==> src/rtl/ram_arbiter.sv <==
// ram_arbiter: grants per-core icache/dcache requests onto one shared RAM port.
// Round-robin across cores, dcache before icache within a core, with a BUSY timeout.
//
// Ports:
//   CLK, nRST        clock (rising edge), asynchronous active-low reset
//   iREN/iaddr       per-core icache read request and word address
//   dREN/dWEN        per-core dcache read/write request
//   daddr/dstore     per-core dcache word address and write data
//   idone/ddone      one-cycle completion pulse to the granted requester
//   err              one-cycle abort pulse to the core whose request timed out
//   load             registered read data, valid while a done bit is high
//   ramaddr/ramstore RAM address and write data
//   ramREN/ramWEN    RAM read/write strobes (at most one high)
//   ram_ack/ramload  RAM completion and read data (same cycle)
module ram_arbiter #(
    parameter int NCORES  = 2,
    parameter int TIMEOUT = 64
) (
    input  logic                    CLK,
    input  logic                    nRST,
    input  logic [NCORES-1:0]       iREN,
    input  logic [NCORES-1:0][31:0] iaddr,
    input  logic [NCORES-1:0]       dREN,
    input  logic [NCORES-1:0]       dWEN,
    input  logic [NCORES-1:0][31:0] daddr,
    input  logic [NCORES-1:0][31:0] dstore,
    output logic [NCORES-1:0]       idone,
    output logic [NCORES-1:0]       ddone,
    output logic [NCORES-1:0]       err,
    output logic [31:0]             load,
    output logic [31:0]             ramaddr,
    output logic [31:0]             ramstore,
    output logic                    ramREN,
    output logic                    ramWEN,
    input  logic                    ram_ack,
    input  logic [31:0]             ramload
);

    localparam int CW = (NCORES > 1) ? $clog2(NCORES) : 1;
    localparam logic [7:0] CNT_MAX = 8'(TIMEOUT - 1);

    typedef enum logic [1:0] {
        IDLE,
        BUSY,
        DONE
    } state_t;

    state_t            state, state_n;
    logic [CW-1:0]     last, last_n;
    logic [CW-1:0]     core, core_n;
    logic              src_d, src_d_n;
    logic [7:0]        cnt, cnt_n;
    logic [31:0]       ramaddr_n, ramstore_n, load_n;
    logic              ramREN_n, ramWEN_n;
    logic [NCORES-1:0] idone_n, ddone_n, err_n;

    logic              found;
    logic [CW-1:0]     pick;

    // Rotating scan: the core after the last one served is looked at first,
    // so every core gets a turn even when others request continuously.
    always_comb begin
        int c;
        c     = 0;
        found = 1'b0;
        pick  = '0;
        for (int k = 1; k <= NCORES; k++) begin
            c = int'(last) + k;
            if (c >= NCORES) begin
                c = c - NCORES;
            end
            if (!found && (iREN[c] || dREN[c] || dWEN[c])) begin
                found = 1'b1;
                pick  = CW'(c);
            end
        end
    end

    always_comb begin
        state_n    = state;
        last_n     = last;
        core_n     = core;
        src_d_n    = src_d;
        cnt_n      = cnt;
        ramaddr_n  = ramaddr;
        ramstore_n = ramstore;
        load_n     = load;
        ramREN_n   = ramREN;
        ramWEN_n   = ramWEN;
        idone_n    = '0;
        ddone_n    = '0;
        err_n      = '0;

        unique case (state)
            IDLE: begin
                if (found) begin
                    core_n  = pick;
                    src_d_n = dREN[pick] | dWEN[pick];
                    cnt_n   = '0;
                    state_n = BUSY;
                    if (src_d_n) begin
                        // A simultaneous read and write is treated as a write.
                        ramaddr_n  = daddr[pick];
                        ramstore_n = dstore[pick];
                        ramWEN_n   = dWEN[pick];
                        ramREN_n   = ~dWEN[pick];
                    end else begin
                        ramaddr_n  = iaddr[pick];
                        ramstore_n = '0;
                        ramWEN_n   = 1'b0;
                        ramREN_n   = 1'b1;
                    end
                end
            end
            BUSY: begin
                // An ack in the final allowed cycle still completes normally.
                if (ram_ack) begin
                    if (ramREN) begin
                        load_n = ramload;
                    end
                    ramREN_n = 1'b0;
                    ramWEN_n = 1'b0;
                    last_n   = core;
                    state_n  = DONE;
                    if (src_d) begin
                        ddone_n[core] = 1'b1;
                    end else begin
                        idone_n[core] = 1'b1;
                    end
                end else if (cnt == CNT_MAX) begin
                    ramREN_n    = 1'b0;
                    ramWEN_n    = 1'b0;
                    last_n      = core;
                    state_n     = DONE;
                    err_n[core] = 1'b1;
                end else begin
                    cnt_n = cnt + 8'd1;
                end
            end
            DONE: begin
                state_n = IDLE;
            end
            default: begin
                state_n = IDLE;
            end
        endcase
    end

    always_ff @(posedge CLK or negedge nRST) begin
        if (!nRST) begin
            state    <= IDLE;
            last     <= CW'(NCORES - 1);
            core     <= '0;
            src_d    <= 1'b0;
            cnt      <= '0;
            ramaddr  <= '0;
            ramstore <= '0;
            load     <= '0;
            ramREN   <= 1'b0;
            ramWEN   <= 1'b0;
            idone    <= '0;
            ddone    <= '0;
            err      <= '0;
        end else begin
            state    <= state_n;
            last     <= last_n;
            core     <= core_n;
            src_d    <= src_d_n;
            cnt      <= cnt_n;
            ramaddr  <= ramaddr_n;
            ramstore <= ramstore_n;
            load     <= load_n;
            ramREN   <= ramREN_n;
            ramWEN   <= ramWEN_n;
            idone    <= idone_n;
            ddone    <= ddone_n;
            err      <= err_n;
        end
    end

endmodule

==> config.mk <==
export PLATFORM = asap7
export DESIGN_NAME = ram_arbiter
export DESIGN_NICKNAME = d
export VERILOG_FILES = /design/src/rtl/ram_arbiter.sv
export SDC_FILE = /design/constraint.sdc
export NUM_CORES = 1
export LEC_CHECK = 0
export ABC_AREA = 0
export BUFFER_PORTS_ARGS = -buffer_cell BUFx2_ASAP7_75t_R
export CAP_MARGIN = 5
export CORE_MARGIN = 1
export CORE_UTILIZATION = 45
export CORNER = TC
export DETAILED_ROUTE_END_ITERATION = 12
export GPL_TIMING_DRIVEN = 0
export PLACE_DENSITY = 0.85
export SYNTH_ARGS = -nofsm -noshare
export SYNTH_HDL_FRONTEND = slang
export SYNTH_SLANG_ARGS = --single-unit
==> constraint.sdc <==
# times in ps, capacitances in fF
create_clock -name CLK -period 270 [get_ports CLK]
set_input_delay 13.5 -clock CLK [delete_from_list [all_inputs] [get_ports CLK]]
set_output_delay 13.5 -clock CLK [all_outputs]
set_load 2 [all_outputs]
==> asap7_excerpts/config.mk <==
# Some lines of asap7/config.mk
# A value set with ?= is a default, which the design's own settings replace.
export DONT_USE_CELLS          = *x1p*_ASAP7* *xp*_ASAP7*
export DONT_USE_CELLS          += SDF* ICG*
export PLACE_DENSITY ?= 0.60
export MIN_ROUTING_LAYER       ?= M2
export MIN_CLK_ROUTING_LAYER   ?= M4
export MAX_ROUTING_LAYER       ?= M7
==> asap7_excerpts/tech.lef <==
# Some lines of asap7/lef/asap7_tech_1x_201209.lef
LAYER M1
  TYPE ROUTING ;
  DIRECTION VERTICAL ;
  PITCH 0.036 ;
  WIDTH 0.018 ;
END M1
LAYER M2
  TYPE ROUTING ;
  DIRECTION HORIZONTAL ;
  WIDTH 0.018 ;
  PITCH 0.045 0.036 ;
END M2
LAYER M3
  TYPE ROUTING ;
  DIRECTION VERTICAL ;
  PITCH 0.036 ;
  WIDTH 0.018 ;
END M3
LAYER M4
  TYPE ROUTING ;
  DIRECTION HORIZONTAL ;
  PITCH 0.048 ;
  WIDTH 0.024 ;
END M4
LAYER M5
  TYPE ROUTING ;
  DIRECTION VERTICAL ;
  PITCH 0.048 ;
  WIDTH 0.024 ;
END M5
LAYER M6
  TYPE ROUTING ;
  DIRECTION HORIZONTAL ;
  PITCH 0.064 ;
  WIDTH 0.032 ;
END M6
LAYER M7
  TYPE ROUTING ;
  DIRECTION VERTICAL ;
  PITCH 0.064 ;
  WIDTH 0.032 ;
  TYPE ROUTING ;
  DIRECTION VERTICAL ;
END M7
# Some lines of asap7/lef/asap7sc7p5t_28_R_1x_220121a.lef
SITE asap7sc7p5t
  CLASS CORE ;
  SIZE 0.054 BY 0.270 ;
END asap7sc7p5t
==> asap7_excerpts/setRC.tcl <==
# Some lines of asap7/setRC.tcl
# kohm/um and fF/um, for estimates until the routed wires are extracted.
set_layer_rc -layer M2 -resistance 4.62311E-02 -capacitance 1.84542E-01
set_layer_rc -layer M3 -resistance 3.63251E-02 -capacitance 1.53955E-01
set_layer_rc -layer M4 -resistance 2.03083E-02 -capacitance 1.89434E-01
set_layer_rc -layer M5 -resistance 1.93005E-02 -capacitance 1.71593E-01
set_layer_rc -layer M6 -resistance 1.18619E-02 -capacitance 1.76146E-01
set_layer_rc -layer M7 -resistance 1.25311E-02 -capacitance 1.47030E-01
set_wire_rc -signal -resistance 3.23151E-02 -capacitance 1.73323E-01
set_wire_rc -clock -resistance 5.13971E-02 -capacitance 1.44549E-01
==> asap7_excerpts/cells.lib <==
/* Excerpt of the cell library that the flow read, with its values unchanged. It holds, for a
   selection of cell families, the type with the most instances after synthesis of the first run.
   Some cells of the worst setup path after synthesis of the first run are included. Delay tables
   are given for some arcs of that path, cut to the rows and columns near its slews and loads. Of an
   arc's conditions, only those that set its delay on the path are kept. Units and nominal
   conditions, the same in each file, are given once. Everything else is left out. */
/* asap7/lib/NLDM/asap7sc7p5t_AO_RVT_TT_nldm_211120.lib.gz */
library (asap7sc7p5t_AO_RVT_TT_nldm_211120) {
  delay_model : table_lookup;
  capacitive_load_unit (1,ff);
  leakage_power_unit : "1pW";
  time_unit : "1ps";
  voltage_unit : "1V";
  nom_temperature : 25;
  nom_voltage : 0.7;
  operating_conditions (PVT_0P7V_25C) {
    process : 1;
    temperature : 25;
    voltage : 0.7;
  }
  lu_table_template (delay_template_7x7_x1) {
    variable_1 : input_net_transition;
    variable_2 : total_output_net_capacitance;
  }
  cell (AO21x1_ASAP7_75t_R) {
    area : 0.08748;
    leakage_power () {
      value : 121.333;
    }
    pin (Y) {
      direction : output;
      function : "(A1 * A2) + (B)";
    }
    pin (A1) {
      direction : input;
      capacitance : 0.556025;
      rise_capacitance : 0.556025;
      fall_capacitance : 0.547479;
    }
    pin (A2) {
      direction : input;
      capacitance : 0.57002;
      rise_capacitance : 0.57002;
      fall_capacitance : 0.56961;
    }
    pin (B) {
      direction : input;
      capacitance : 0.570737;
      rise_capacitance : 0.56451;
      fall_capacitance : 0.570737;
    }
  }
  cell (AO221x1_ASAP7_75t_R) {
    area : 0.1458;
    pin (Y) {
      direction : output;
      function : "(A1 * A2) + (B1 * B2) + (C)";
      timing () {
        related_pin : "C";
        timing_sense : positive_unate;
        timing_type : combinational;
        when : "(A1 * !A2 * B1 * !B2)";
        cell_fall (delay_template_7x7_x1) {
          index_1 ("5, 10");
          index_2 ("0.72, 1.44");
          values ( \
            "29.3357, 32.9187", \
            "30.5744, 34.1732" \
          );
        }
      }
    }
    pin (A1) {
      direction : input;
      capacitance : 0.47191;
      rise_capacitance : 0.464921;
      fall_capacitance : 0.47191;
    }
    pin (A2) {
      direction : input;
      capacitance : 0.437606;
      rise_capacitance : 0.435392;
      fall_capacitance : 0.437606;
    }
    pin (B1) {
      direction : input;
      capacitance : 0.517836;
      rise_capacitance : 0.517645;
      fall_capacitance : 0.517836;
    }
    pin (B2) {
      direction : input;
      capacitance : 0.484954;
      rise_capacitance : 0.484954;
      fall_capacitance : 0.479405;
    }
    pin (C) {
      direction : input;
      capacitance : 0.481658;
      rise_capacitance : 0.475252;
      fall_capacitance : 0.481658;
    }
  }
}
/* asap7/lib/NLDM/asap7sc7p5t_INVBUF_RVT_TT_nldm_220122.lib.gz */
library (asap7sc7p5t_INVBUF_RVT_TT_nldm_211120) {
  lu_table_template (delay_template_7x7_x1) {
    variable_1 : input_net_transition;
    variable_2 : total_output_net_capacitance;
  }
  cell (BUFx6f_ASAP7_75t_R) {
    area : 0.1458;
    pin (Y) {
      direction : output;
      function : "A";
      timing () {
        related_pin : "A";
        timing_sense : positive_unate;
        timing_type : combinational;
        cell_fall (delay_template_7x7_x1) {
          index_1 ("5, 10, 20, 40");
          index_2 ("2.88, 5.76");
          values ( \
            "15.8558, 18.1043", \
            "17.6858, 19.9362", \
            "21.2604, 23.4789", \
            "27.2737, 29.6023" \
          );
        }
      }
    }
    pin (A) {
      direction : input;
      capacitance : 1.20287;
      rise_capacitance : 1.20169;
      fall_capacitance : 1.20287;
    }
  }
  cell (INVx1_ASAP7_75t_R) {
    area : 0.04374;
    leakage_power () {
      value : 51.1588;
    }
    pin (Y) {
      direction : output;
      function : "!A";
    }
    pin (A) {
      direction : input;
      capacitance : 0.619928;
      rise_capacitance : 0.619928;
      fall_capacitance : 0.619647;
    }
  }
}
/* asap7/lib/NLDM/asap7sc7p5t_SEQ_RVT_TT_nldm_220123.lib */
library (asap7sc7p5t_SEQ_RVT_TT_nldm_220123) {
  lu_table_template (delay_template_7x7) {
    variable_1 : input_net_transition;
    variable_2 : total_output_net_capacitance;
  }
  cell (DFFASRHQNx1_ASAP7_75t_R) {
    area : 0.37908;
    leakage_power () {
      value : 288.555;
    }
    pin (QN) {
      direction : output;
      function : "IQN";
      timing () {
        related_pin : "CLK";
        timing_sense : non_unate;
        timing_type : rising_edge;
        cell_fall (delay_template_7x7) {
          index_1 ("5, 10");
          index_2 ("2.88, 5.76, 11.52");
          values ( \
            "67.2161, 80.6453, 102.26", \
            "68.9454, 82.3745, 103.994" \
          );
        }
      }
    }
    pin (CLK) {
      direction : input;
      capacitance : 0.462899;
      rise_capacitance : 0.462899;
      fall_capacitance : 0.461096;
    }
    pin (D) {
      direction : input;
      capacitance : 0.561679;
      rise_capacitance : 0.561679;
      fall_capacitance : 0.558755;
    }
    pin (RESETN) {
      direction : input;
      capacitance : 0.73979;
      rise_capacitance : 0.73979;
      fall_capacitance : 0.737324;
    }
    pin (SETN) {
      direction : input;
      capacitance : 1.07945;
      rise_capacitance : 1.07724;
      fall_capacitance : 1.07945;
    }
    ff (IQN,IQNN) {
      clear : "!SETN";
      clocked_on : "CLK";
      next_state : "!D";
      preset : "!RESETN";
    }
  }
}
/* asap7/lib/NLDM/asap7sc7p5t_SIMPLE_RVT_TT_nldm_211120.lib.gz */
library (asap7sc7p5t_SIMPLE_RVT_TT_nldm_211120) {
  lu_table_template (delay_template_7x7_x1) {
    variable_1 : input_net_transition;
    variable_2 : total_output_net_capacitance;
  }
  cell (AND3x1_ASAP7_75t_R) {
    area : 0.08748;
    pin (Y) {
      direction : output;
      function : "(A * B * C)";
      timing () {
        related_pin : "B";
        timing_sense : positive_unate;
        timing_type : combinational;
        cell_fall (delay_template_7x7_x1) {
          index_1 ("10, 20");
          index_2 ("0.72, 1.44, 2.88");
          values ( \
            "16.3601, 19.0343, 23.9222", \
            "19.7583, 22.4385, 27.3335" \
          );
        }
      }
    }
    pin (A) {
      direction : input;
      capacitance : 0.589755;
      rise_capacitance : 0.589102;
      fall_capacitance : 0.589755;
    }
    pin (B) {
      direction : input;
      capacitance : 0.553015;
      rise_capacitance : 0.553015;
      fall_capacitance : 0.541101;
    }
    pin (C) {
      direction : input;
      capacitance : 0.55229;
      rise_capacitance : 0.55229;
      fall_capacitance : 0.539277;
    }
  }
  cell (OR5x1_ASAP7_75t_R) {
    area : 0.11664;
    pin (Y) {
      direction : output;
      function : "(A) + (B) + (C) + (D) + (E)";
      timing () {
        related_pin : "E";
        timing_sense : positive_unate;
        timing_type : combinational;
        cell_fall (delay_template_7x7_x1) {
          index_1 ("20, 40");
          index_2 ("2.88, 5.76");
          values ( \
            "60.2208, 72.0801", \
            "63.4548, 75.3126" \
          );
        }
      }
    }
    pin (A) {
      direction : input;
      capacitance : 0.516661;
      rise_capacitance : 0.516661;
      fall_capacitance : 0.515297;
    }
    pin (B) {
      direction : input;
      capacitance : 0.469667;
      rise_capacitance : 0.458156;
      fall_capacitance : 0.469667;
    }
    pin (C) {
      direction : input;
      capacitance : 0.468006;
      rise_capacitance : 0.456165;
      fall_capacitance : 0.468006;
    }
    pin (D) {
      direction : input;
      capacitance : 0.468636;
      rise_capacitance : 0.457041;
      fall_capacitance : 0.468636;
    }
    pin (E) {
      direction : input;
      capacitance : 0.505944;
      rise_capacitance : 0.493509;
      fall_capacitance : 0.505944;
    }
  }
}
* Word-level counts from Yosys, hierarchy flattened
Index checks and enable logic that the tools add are counted.
W data, S select, Z words.
** Word-level totals
- Bits in latches :: 0
- Memory bits (writable) :: 0
- Word-level logic and storage cells :: 114
- Flip-flop bits (word level) :: 117
- ROM bits :: 0
- Memories kept :: 0
** Operators by class
- Multiply operators :: 0
- Shifts and indexed selects :: 0
- Div/mod/pow operators :: 0
- Equal/unequal tests :: 6
- Magnitude comparators :: 7
- Add/sub/neg operators :: 5
- Reduce and logical (&&, ||, !) cells :: 16
- Multiplexer cells :: 65
- Bitwise operators :: 2
** Operators with widths (count)
- $mux W32 :: 10
- $lt A32 B3 Y1 const B :: 2
- $mux W1 :: 35
- $mux W2 :: 12
- $mux W8 :: 3
- $pmux W8 S2 :: 1
- $add A8 B1 Y8 const B :: 1
- $eq A8 B6 Y1 const B :: 1
- $ne A2 B2 Y1 const B :: 3
- $reduce_and A2 Y1 :: 3
- $reduce_and A3 Y1 :: 2
- $logic_or A1 B1 Y1 :: 4
- $lt A1 B2 Y1 const B :: 2
- $pmux W1 S2 :: 2
- $pmux W2 S2 :: 1
- $reduce_and A4 Y1 :: 1
- $reduce_bool A2 Y1 :: 2
- $sub A3 B2 Y4 const B :: 1
- $add A1 B2 Y3 const B :: 1
- $ge A3 B2 Y1 const B :: 1
- $ne A3 B3 Y1 const B :: 1
- $sub A2 B2 Y3 const B :: 1
- $add A1 B1 Y2 const B :: 1
- $eq A2 B1 Y1 const B :: 1
- 8 further kinds :: 9

* Depth between registers and ports, before layout
Gate-level depths: netlist of the first run.
- Depth in word-level cells :: 18
- Depth in mapped cells :: 7
- Gate-level depth less buffers :: 6

* Least setup slack after synthesis of the first run
No wires, ideal clock.
- Path kind :: reg2reg
- Start point :: register cnt[0]
- End point :: register cnt[5]
- Clock period less this slack :: 293.1 ps
- Data arrival time :: 284.5 ps
- Path slack :: -23.1 ps
- Cell stages (with the launch flop) :: 7
- Path buffers :: 1
- Path through :: DFFASRHQNx1 -> OR4x2 -> OR5x1 -> AND2x2 -> BUFx6f -> AND3x1 -> AO221x1
** On the way
- Longest elaborated chain between the ends :: 4
- Elaborated cells between the ends (all ways) :: 7
- Those cells by class :: 1 x add/sub; 2 x eq/ne; 3 x mux; 1 x reduce/logical
** RTL lines
- start, declared :: line 52 : logic [7:0] cnt, cnt_n;
- start signal, assigned :: line 169 : cnt <= cnt_n;
- $add A8 B1 Y8 :: line 137 : cnt_n = cnt + 8'd1;
- $mux W8 :: line 130 : end else if (cnt == CNT_MAX) begin
- $mux W8 :: line 117 : if (ram_ack) begin
- $pmux W8 S2 :: line 94 : unique case (state)
Parallel ways exist; a longest one is shown, timed or not. The select of a mux whose other input is x is not followed.
A chain may end at the register's enable or synchronous reset.

* Worst setup path in the final report of the first run
- Start point :: register last
- End point :: register ramstore[24]
** On the way
- Longest elaborated chain between the ends :: 16
- Elaborated cells between the ends (all ways) :: 45
- Those cells by class :: 4 x add/sub; 2 x order compare; 31 x mux; 1 x bitwise; 7 x reduce/logical
** RTL lines
- start, declared :: line 49 : logic [CW-1:0] last, last_n;
- start signal, assigned :: line 152 : last <= CW'(NCORES - 1);
- start signal, assigned :: line 166 : last <= last_n;
- parallel branches: the longest is 16 deep, another holds $sub A3 B2 Y4
- end signal, assigned :: line 171 : ramstore <= ramstore_n;
- end, declared :: line 32 : output logic [31:0] ramstore,
Parallel ways; which one is timed is not known. The select of a mux whose other input is x is not followed.

* Cells and area after synthesis of the first run, for the excerpt's cell types
** Instances and area
- INVx1 :: count 153, total area 6.692 um^2
- DFFASRHQNx1 :: count 117, total area 44.352 um^2
- AO21x1 :: count 72, total area 6.299 um^2
- AND3x1 :: count 12, total area 1.050 um^2
- AO221x1 :: count 3, total area 0.437 um^2
- OR5x1 :: count 3, total area 0.350 um^2
- BUFx6f :: count 1, total area 0.146 um^2
- types not in the excerpt (24) :: count 348, total area 38.010 um^2
- total :: count 709, total area 97.336 um^2

* Cell delays on the worst setup path before layout of the first run
No wires, ideal clock.
** Launch
- Path kind :: reg2reg
- Clock arrival at the launching flip-flop :: 0.0 ps
** Arcs
- DFFASRHQNx1 :: arc CLK to QN, edges rise to fall, input slew 0.0 ps, fanout 5, output load 2.94 fF, arc delay 65.8 ps, output arrival 65.8 ps
- OR4x2 :: arc A to Y, edges fall to fall, input slew 38.5 ps, fanout 6, output load 4.43 fF, arc delay 57.5 ps, output arrival 123.3 ps
- OR5x1 :: arc E to Y, edges fall to fall, input slew 28.0 ps, fanout 5, output load 3.53 fF, arc delay 64.2 ps, output arrival 187.5 ps
- AND2x2 :: arc A to Y, edges fall to fall, input slew 36.0 ps, fanout 2, output load 1.74 fF, arc delay 31.4 ps, output arrival 218.9 ps
- BUFx6f :: arc A to Y, edges fall to fall, input slew 11.6 ps, fanout 10, output load 5.73 fF, arc delay 20.5 ps, output arrival 239.4 ps
- AND3x1 :: arc B to Y, edges fall to fall, input slew 11.2 ps, fanout 1, output load 0.48 fF, arc delay 15.9 ps, output arrival 255.3 ps
- AO221x1 :: arc C to Y, edges fall to fall, input slew 7.8 ps, fanout 1, output load 0.56 fF, arc delay 29.2 ps, output arrival 284.5 ps
** End of the path
- Data arrival time :: 284.5 ps
- Required time :: 261.4 ps
- Path slack :: -23.1 ps

==> flow_summary_export.csv, run 1 <==
group,metric,value,unit
power_and_ir_drop,ir_drop,6.90,mV
route,wl,4200,um
sta,whs,3.93,ps
clock_network,root_buffer,"BUFx4",
synthesis,synth-warning-count,1,
sta,rsz0062_at_grt,"true",
power_and_ir_drop,p_per_area,20300,nW/um2
synthesis,synth_ff_type,"DFFASRHQNx1",
synthesis,synth-async-reset-ratio,100,%
layout,fin_nets,1920,
placement,numPortBuffers,336,
worst_setup_path,critical_path_class,"register to register",
sta,max_slew_margin,47.8,%
clock_network,cts_max_level,4,
worst_setup_path,start_kind,"register",
flow_run,max_cap_viol_count,0,
placement,placedCellCount,1271,
grt,track_usage,14.4,%
placement,gp_congestion,0.582,
layout,multi_input_area,42.7,um2
power_and_ir_drop,total_power,3.53,mW
sta,setup_viol,56,
layout,final_cell_count_no_fill,1808,
placement,placed_cell_area,131,um2
clock_network,cts-buffers-inserted,17,
worst_setup_path,rr_worst_depth,7,
layout,num_antenna_cells,0,
layout,fill_cells,660,
clock_network,cts.clk_slew.worst_paths,16,ps
worst_setup_path,endpoint_kind,"register",
hold_path,whs_endpoint,"load[16]",
layout,layout-drive-gt1-share,62.9,%
sta,worst_slew_pin_slew,167,ps
hold_path,whs_path_depth,5,
synthesis,synth_area,97.3,um2
worst_setup_path,slowest_delay,69,ps
die,num_rows,54,
sta,hold_viol_final,0,
grt,grt_pass1_wl,5140,um
route,via_per_inst,6.76,
sta,max_clock_freq,3540,MHz
status,violations,"negative setup slack",
route,vias,12225,
hold_path,hold_path.class,"input pin to register",
worst_setup_path,r2r_start,"last",
route,drtIter0Drc,241,
die,die_x,16.7,um
die,start_util,45.6,%
worst_setup_path,worstPathRequired,331,ps
power_and_ir_drop,p_leak,131,nW
route,drtPass1Iterations,4,
clock_network,cts.sinks,117,
clock_network,clock_latency,83,ps
worst_setup_path,cp.arrival,344,ps
sta,setup_slack,-12.7,ps
layout,final_area,174,um2
sta,min_period,283,ps
placement,dp.final_hpwl,2180,um
grt,grt_max_degree,44,
clock_network,clockBufferDepth,2,
layout,regArea,44.4,um2
worst_setup_path,crit_chain,"BUFx3 -> OA31x2 -> AND3x2 -> BUFx6f -> BUFx12f -> BUFx4f -> AO22x1",
route,final_antenna_net_count,0,
worst_setup_path,cp_slowest_cell,"DFFASRHQNx1",
synthesis,synth_area_per_cell,0.137,um2
route,drc_errors,0,
grt,grt-ovfl-total,0,
sta,skew,5.95,ps
grt,grt_pass1_vias,10174,
worst_setup_path,reg2reg_slack,-13,ps
die,coreArea,213,um2
sta,drv_slew,0,
worst_setup_path,r2r-end,"ramstore[24]",
layout,area_growth,79.1,%
die,pin_count,337,
clock_network,tritoncts,"built",
status,outcome,"finished with violations",
die,die_h,16.7,um
synthesis,synth.distinct_cells,31,
synthesis,syn_inst,709,
hold_path,min_from,"ramload[16]",
synthesis,ys_seq_elements,117,
die,dieArea,279,um2
route,wl_per_cell,2.32,um
synthesis,yosysSeqAreaShare,45.6,%
worst_setup_path,cp_max_fo,10,
sta,period_share,105,%
## layout by cell type, fill, tap and decap left out, types with 2 or more instances in the layout
cell and n:
AND2x2 68, AND3x1 10, AND3x2 2, AO21x1 72
AO221x1 3, AO22x1 32, AO32x1 3, AOI21x1 36
AOI221x1 31, BUFx10 20, BUFx2 851, BUFx24 2
BUFx3 28, BUFx4f 6, BUFx6f 5, DFFASRHQNx1 117
INVx1 151, INVx2 2, INVx3 4, INVx5 4
NAND2x1 36, NOR2x1 4, NOR3x1 4, OA211x2 31
OA21x2 36, OAI21x1 3, OR2x2 2, OR3x1 3
OR4x1 2, OR5x1 3, TIEHIx1 117
## how the worst max path moves through the flow
stage                     startpoint  depth (start not counted)            to  slack [ps]
after floorplan               cnt[0]                          6        cnt[5]         -14
after global placement          nRST                          1          last         -34
after detailed placement      cnt[0]                          4        cnt[6]         -31
after CTS                     cnt[1]                          6        cnt[7]          -9
after global routing            last                          7   ramaddr[26]         -16
final                           last                          7  ramstore[24]         -13
## cells by family (layout without fill, tap and decap cells)
| kind of cell | count (synthesis) | after routing | share of synthesized area [%] |
|---|---|---|---|
| AOI/OAI and AO/OA | 250 | 251 | 30.8 |
| and+or+nand+nor | 138 | 138 | 12.9 |
| DFF | 117 | 117 | 45.6 |
| other | 1 | 117 | 0.0449 |
| buffers and inverters | 203 | 1077 | 10.7 |
## final cells by class
class	count	share of cell area, %
timing repair buffer	842	35.8
sequential	117	25.4
multi-input combinational	389	24.5
inverter	154	3.90
tie	117	2.94
buffer	49	2.62
clock buffer	24	2.58
tap	108	1.81
clock inverter	8	0.427
## Yosys cell counts, types with 2 or more instances
| library cell | number | area [um2] |
|---|---|---|
| AND2x2 | 68 | 5.95 |
| AND3x1 | 12 | 1.05 |
| AO21x1 | 72 | 6.30 |
| AO221x1 | 3 | 0.437 |
| AO22x1 | 32 | 4.20 |
| AO32x1 | 3 | 0.350 |
| AOI21x1 | 35 | 4.08 |
| AOI221x1 | 31 | 6.33 |
| BUFx2 | 48 | 3.50 |
| DFFASRHQNx1 | 117 | 44.4 |
| INVx1 | 153 | 6.69 |
| NAND2x1 | 37 | 3.24 |
| NOR2x1 | 4 | 0.350 |
| NOR3x1 | 4 | 0.642 |
| OA211x2 | 31 | 3.62 |
| OA21x2 | 36 | 3.67 |
| OAI21x1 | 3 | 0.350 |
| OR2x2 | 2 | 0.175 |
| OR3x1 | 3 | 0.262 |
| OR4x1 | 2 | 0.204 |
| OR5x1 | 3 | 0.350 |
## through the flow
step           TNS, ps  setup WS, ps  util [%]
3_3_place_gp     -1324         -34.2      61.0
4_1_cts          -36.3         -8.90      73.8
6_report          -356         -12.7      81.7
2_1_floorplan    -70.2         -14.3         -
3_5_place_dp     -1424         -30.7      61.5
5_1_grt           -569         -16.1      81.7
## flip-flops by register name, summed over array words and instances (netlist names), 2 cells and up
signal and cells:
load 32, ramaddr 32, ramstore 32, cnt 8
ddone 2, err 2, idone 2, state 2
## what timing repair did
action / in CTS / in global routing
setup buffers: 14 / 1
pin swaps: 5 / 1
cloned: 2 / 1
setup endpoints to repair: 75 / 102
gates resized for setup: 12 / 22
hold buffers: 265 / 222
endpoints found under the hold margin: 137 / 96
## layer usage
metal	vias to the layer above	routed length, um	GRT usage [%]
M1	4204	-	-
M4	364	572	5.98
M7	-	4	0
M5	2	344	5.70
M3	1476	2190	30.7
M6	2	0	0
M2	6177	1090	27.8
## worst max-delay path: cells and delay by family, from the launching register on
| family | cells | cell delay (ps) |
|---|---|---|
| buffers and inverters | 4 | 92 |
| flip-flops | 1 | 69 |
| AO/OA/AOI/OAI | 2 | 58 |
| AND/OR/NAND/NOR | 1 | 35 |
## power by group
part           switching [mW]  internal (mW)
combinational            1.04          0.945
sequential              0.126          0.832
clock                   0.234          0.355
(Power assumes the default switching activity.)
==> inputs of run 2 (changes only) <==
--- a/config.mk
+++ b/config.mk
@@ -9,11 +9,11 @@
 export BUFFER_PORTS_ARGS = -buffer_cell BUFx2_ASAP7_75t_R
 export CAP_MARGIN = 5
 export CORE_MARGIN = 1
-export CORE_UTILIZATION = 45
+export CORE_UTILIZATION = 40
 export CORNER = TC
 export DETAILED_ROUTE_END_ITERATION = 12
 export GPL_TIMING_DRIVEN = 0
-export PLACE_DENSITY = 0.85
+export PLACE_DENSITY = 0.78
 export SYNTH_ARGS = -nofsm -noshare
 export SYNTH_HDL_FRONTEND = slang
 export SYNTH_SLANG_ARGS = --single-unit
==> run 2 against run 1 <==
  * The flow still finishes with violations (negative setup slack)
  * Register-to-register slack better by 2 ps
  * Design area rose by 2.1%
  * Largest cell class unchanged
  * Via count decreased by 2.3%
  * Sequential share of layout area fell by 0.53 points
  * Worst setup slack improved by 1.8 ps
  * Critical path depth did not move
  * Worst hold slack got worse by 2.8 ps
  * Die area grew 11%
  * Global-route usage fell by 1.9 points
==> flow_summary_export.csv, run 2 (synthesized netlist as in run 1, its figures left out) <==
group,metric,value,unit
status,outcome,"finished with violations",
status,violations,"negative setup slack",
route,drc_errors,0,
die,die_x,17.6,um
worst_setup_path,crit_chain,"INVx2 -> OR4x1 -> AND3x4 -> BUFx12f -> BUFx12f -> OA211x2 -> AOI221x1",
power_and_ir_drop,ir_drop,10.1,mV
grt,grt_max_degree,57,
clock_network,clockBufferDepth,2,
layout,final_cell_count_no_fill,1847,
route,highest_layer,"M7",
sta,max_slew_margin,68.7,%
route,m2Wirelength,1120,um
route,wl_m3,2100,um
worst_setup_path,cp.arrival,344,ps
sta,setup_viol,23,
clock_network,cts-buffers-inserted,17,
sta,skew,5.56,ps
worst_setup_path,endpoint_kind,"register",
route,final_antenna_net_count,0,
worst_setup_path,cp_max_fo,6,
sta,hold_viol_final,0,
placement,gp_congestion,0.581,
clock_network,cts_max_level,4,
route,m4WireLength,554,um
layout,num_antenna_cells,0,
die,pin_count,337,
layout,fin_nets,1953,
sta,worst_slew_pin_slew,100,ps
clock_network,cts.sinks,117,
sta,drv_slew,0,
placement,dp_slack,-31.6,ps
route,drtIter0Drc,234,
placement,placedCellCount,1277,
layout,reg_top3,"load (32), ramaddr (32), ramstore (32)",
layout,final_area,178,um2
route,vias,11939,
power_and_ir_drop,total_power,3.51,mW
flow_run,max_cap_viol_count,0,
worst_setup_path,worstPathRequired,333,ps
hold_path,hold_path.class,"input pin to register",
die,start_util,40.7,%
clock_network,cts.clk_slew.worst_paths,17,ps
die,die_h,17.6,um
grt,grt_pass1_wl,4930,um
sta,max_clock_freq,3560,MHz
die,dieArea,310,um2
die,coreArea,239,um2
worst_setup_path,cp_slowest_cell,"DFFASRHQNx1",
sta,rsz0062_at_grt,"true",
layout,mostFrequentLayoutCell,"BUFx2",
power_and_ir_drop,p_leak,134,nW
placement,numPortBuffers,336,
clock_network,clock_latency,84,ps
clock_network,tritoncts,"built",
worst_setup_path,crit_top_cell,"BUFx12f",
route,wl,4080,um
grt,track_usage,12.5,%
route,via_per_inst,6.46,
placement,placed_cell_area,131,um2
clock_network,root_buffer,"BUFx4",
power_and_ir_drop,p_per_area,19700,nW/um2
sta,min_period,281,ps
layout,layout_common_cells,"877 x BUFx2, 151 x INVx1, 117 x DFFASRHQNx1, 117 x TIEHIx1, 72 x AO21x1",
layout,layout-drive-gt1-share,63.5,%
layout,fin_util,74.4,%
grt,grt-ovfl-total,0,
worst_setup_path,critical_path_class,"register to register",
worst_setup_path,start_kind,"register",
grt,grt_pass1_vias,9946,
placement,dp.final_hpwl,2190,um
sta,setup_slack,-10.9,ps
layout,area_growth,82.9,%
worst_setup_path,slowest_delay,72,ps
worst_setup_path,crit_buf_inv,3,
route,wl_per_cell,2.21,um
die,num_rows,57,
route,drtPass1Iterations,4,
worst_setup_path,critical_path.top_delay_family,"simple AND/OR/NAND/NOR gates",
sta,period_share,104,%
[run 2: cell types whose count changed in the layout (fill, tap and decap cells not counted), moves of 3 or more]
cell,before,now
BUFx10,20,16
INVx4,0,4
INVx5,4,1
BUFx2,851,877
BUFx12f,1,4
BUFx3,28,32
[run 2: worst paths after layout]
| path | start | endpoint | slack (ps) | cells past startpoint |
|---|---|---|---|---|
| worst max register to register | last | ramaddr[21] | -11 | 7 |
| max in group asynchronous | nRST | ramaddr[30] | 157 | 6 |
| worst min register to register | ramWEN | ramWEN | 59 | 1 |
| min in group asynchronous | nRST | load[20] | 10 | 5 |
| worst min-delay path | iaddr[14] | ramaddr[14] | 1 | 6 |
| worst max-delay path | last | ramaddr[21] | -11 | 7 |
[run 2: area by class of cell]
class | count | area, um2
Buffer | 48 | 4.71
Inverter | 154 | 6.79
Tie cell | 117 | 5.12
Multi-Input combinational cell | 388 | 42.7
Clock inverter | 14 | 2.29
Tap cell | 114 | 3.32
Fill cell | 854 | 61.3
Sequential cell | 117 | 44.4
Clock buffer | 18 | 3.54
Timing Repair Buffer | 877 | 65.2
[run 2: layer usage]
metal | vias up | track usage [%]
M7 | - | 0
M6 | 8 | 0
M5 | 12 | 5.33
M4 | 293 | 4.65
M3 | 1250 | 25.4
M2 | 6108 | 26.0
M1 | 4268 | -
[run 2: worst register-to-register path, stage by stage, from the launching register on]
cell and delay, ps:
DFFASRHQNx1 72, INVx2 16, OR4x1 40, AND3x4 34
BUFx12f 21, BUFx12f 19, OA211x2 38, AOI221x1 20
[run 2: repair_timing]
action | CTS | global route
gates resized for setup | 25 | 17
endpoints found under the hold margin | 220 | 97
setup endpoints to repair | 73 | 105
gates cloned | 2 | 1
setup buffers | 11 | 4
pin swaps | 18 | 10
hold buffers | 266 | 255
[run 2: stage by stage]
stage / hold WS, ps / TNS, ps
final: 1.15 / -122
after global routing: 0.358 / -393
after CTS: -29.1 / -243
after detailed placement: 23.6 / -1267
after global placement: 40.7 / -1240
after floorplan: -13.2 / -70.2
[run 2: report_power, final]
group          leakage, nW  internal (mW)  switching [mW]
logic                  106          0.975            1.02
registers             20.4          0.831           0.119
clock network         7.06          0.303           0.264
total                  134           2.11            1.40
==> inputs of run 3 (changes only) <==
--- a/config.mk
+++ b/config.mk
@@ -14,6 +14,7 @@
 export DETAILED_ROUTE_END_ITERATION = 12
 export GPL_TIMING_DRIVEN = 0
 export PLACE_DENSITY = 0.78
+export SKIP_LAST_GASP = 1
 export SYNTH_ARGS = -nofsm -noshare
 export SYNTH_HDL_FRONTEND = slang
 export SYNTH_SLANG_ARGS = --single-unit
==> run 3 against run 2 <==
  * The run still ends with negative setup slack unresolved
  * Via count up 0.39%
  * Clock-buffer cell count stayed put
  * Die area unchanged
  * Non-clock buffer count stayed put
  * Worst hold slack better by 0.29 ps
  * Highest routed layer unchanged
  * Worst setup slack worse by 1.7 ps
==> flow_summary_export.csv, run 3 (synthesized netlist as in run 1, its figures left out) <==
group,metric,value,unit
placement,gp_congestion,0.581,
layout,layout-drive-gt1-share,63.5,%
placement,numPortBuffers,336,
route,final_antenna_net_count,0,
sta,setup_slack,-12.6,ps
sta,worst_slew_pin_slew,93.9,ps
clock_network,cts-buffers-inserted,17,
flow_run,max_cap_viol_count,0,
grt,grt_util_m4,4.65,%
power_and_ir_drop,ir_drop,9.61,mV
worst_setup_path,r2r-end,"ramaddr[21]",
power_and_ir_drop,p_clk_share,16.1,%
die,coreArea,239,um2
power_and_ir_drop,p_per_area,19700,nW/um2
route,vias,11985,
sta,finalSetupTns,-127,ps
sta,setup_viol,23,
die,dieArea,310,um2
power_and_ir_drop,combinationalPowerShare,56.8,%
status,outcome,"finished with violations",
route,wl,4070,um
worst_setup_path,crit_buf_inv,3,
worst_setup_path,crit_chain,"INVx2 -> OR4x1 -> AND3x4 -> BUFx12f -> BUFx12f -> OA211x2 -> AOI221x1",
worst_setup_path,r2r_start,"last",
worst_setup_path,cp_max_fo,6,
power_and_ir_drop,p_leak,133,nW
sta,min_period,283,ps
sta,max_clock_freq,3540,MHz
sta,whs,1.44,ps
clock_network,cts.sinks,117,
worst_setup_path,reg2reg_slack,-13,ps
layout,reg_top3,"load (32), ramaddr (32), ramstore (32)",
worst_setup_path,crit_top_cell,"BUFx12f",
hold_path,whs_path_depth,6,
route,drtPass1Iterations,4,
route,via_per_inst,6.49,
status,violations,"negative setup slack",
grt,busiest_layer,"M2",
die,die_h,17.6,um
worst_setup_path,start_kind,"register",
layout,layout_common_cells,"877 x BUFx2, 151 x INVx1, 117 x DFFASRHQNx1, 117 x TIEHIx1, 72 x AO21x1",
hold_path,min_from,"iaddr[14]",
layout,num_antenna_cells,0,
grt,m3_usage,25.4,%
grt,grt_pass1_vias,9956,
clock_network,clock_latency,84,ps
grt,grt_pass1_wl,4930,um
die,pin_count,337,
worst_setup_path,slowest_delay,72,ps
worst_setup_path,critical_path.top_delay_family,"simple AND/OR/NAND/NOR gates",
hold_path,whs_endpoint,"ramaddr[14]",
clock_network,cts_max_level,4,
sta,max_slew_margin,70.7,%
worst_setup_path,rr_worst_depth,7,
placement,dp.final_hpwl,2190,um
worst_setup_path,worstPathRequired,332,ps
route,wl_per_cell,2.20,um
layout,fin_nets,1953,
layout,final_cell_count_no_fill,1847,
placement,placedCellCount,1277,
grt,grt-ovfl-total,0,
worst_setup_path,cp_slowest_cell,"DFFASRHQNx1",
grt,grt_max_degree,57,
route,drtIter0Drc,260,
grt,gr-usage-m2,25.9,%
route,drc_errors,0,
hold_path,hold_path.class,"input pin to register",
die,die_x,17.6,um
clock_network,cts.clk_slew.worst_paths,17,ps
worst_setup_path,cp.arrival,345,ps
die,num_rows,57,
clock_network,root_buffer,"BUFx4",
sta,skew,5.34,ps
worst_setup_path,endpoint_kind,"register",
die,start_util,40.7,%
sta,rsz0062_at_grt,"true",
sta,drv_slew,0,
power_and_ir_drop,p_seq_share,27.1,%
worst_setup_path,critical_path_class,"register to register",
sta,period_share,105,%
layout,area_growth,82.8,%
power_and_ir_drop,p_sw,1.40,mW
grt,track_usage,12.5,%
clock_network,clockBufferDepth,2,
layout,mostFrequentLayoutCell,"BUFx2",
clock_network,tritoncts,"built",
power_and_ir_drop,power.internal,2.11,mW
power_and_ir_drop,p_sw_share,39.9,%
sta,hold_viol_final,0,
==> run 3: worst max path at each step <==
stage / end / from / cells after the start
CTS: cnt[7] / cnt[1] / 6
global route: ramaddr[21] / last / 7
detailed placement: cnt[6] / cnt[0] / 4
finish: ramaddr[21] / last / 7
global placement: last / nRST / 1
floorplan: cnt[5] / cnt[0] / 6
==> run 3: worst reg2reg max path, delay by kind of cell, from the launching register on <==
family	cells	stage delay (ps)
buf+inv	3	56
flops	1	72
simple gates	2	74
compound gates	2	60
==> run 3: routing by layer <==
metal,vias up,wire [um]
M1,4268,-
M2,6122,1120
M3,1270,2070
M4,309,556
M5,8,306
M6,8,3
M7,-,10
==> run 3: power by group through the flow <==
| stage | Sequential [mW] | Combinational, mW | Clock (mW) |
|---|---|---|---|
| finish | 0.950 | 1.99 | 0.565 |
| global route | 0.958 | 2.06 | 0.583 |
| CTS | 0.941 | 1.83 | 0.566 |
| detailed placement | 0.955 | 1.66 | 0 |
| global placement | 0.954 | 1.64 | 0 |
| floorplan | 0.938 | 1.19 | 0 |
==> run 3: timing repair <==
action                                  4_1_cts  5_1_grt
pin swaps                                    18       10
setup buffers                                11        4
resized for setup                            21       20
endpoints found under the hold margin       220       97
endpoints found under the setup margin       73      105
gates cloned                                  2        1
hold buffers                                266      255
==> run 3: per-stage QoR <==
| stage | setup slack [ps] | total power [mW] | utilization, % | cell area [um2] |
|---|---|---|---|---|
| 2_1_floorplan | -14.3 | 2.13 | - | 103 |
| 3_3_place_gp | -37.1 | 2.59 | 54.5 | 130 |
| 3_5_place_dp | -31.6 | 2.61 | 54.9 | 131 |
| 4_1_cts | -14.2 | 3.34 | 66.3 | 159 |
| 5_1_grt | -19.4 | 3.60 | 74.4 | 178 |
| 6_report | -12.6 | 3.51 | 74.4 | 178 |
==> run 3: cell type report <==
type | count | area (um2)
Tap cell | 114 | 3.32
Inverter | 154 | 6.79
Tie cell | 117 | 5.12
Sequential cell | 117 | 44.4
Clock buffer | 18 | 3.54
Fill cell | 858 | 61.4
Clock inverter | 14 | 2.29
Multi-Input combinational cell | 388 | 42.6
Buffer | 48 | 4.71
Timing Repair Buffer | 877 | 65.2
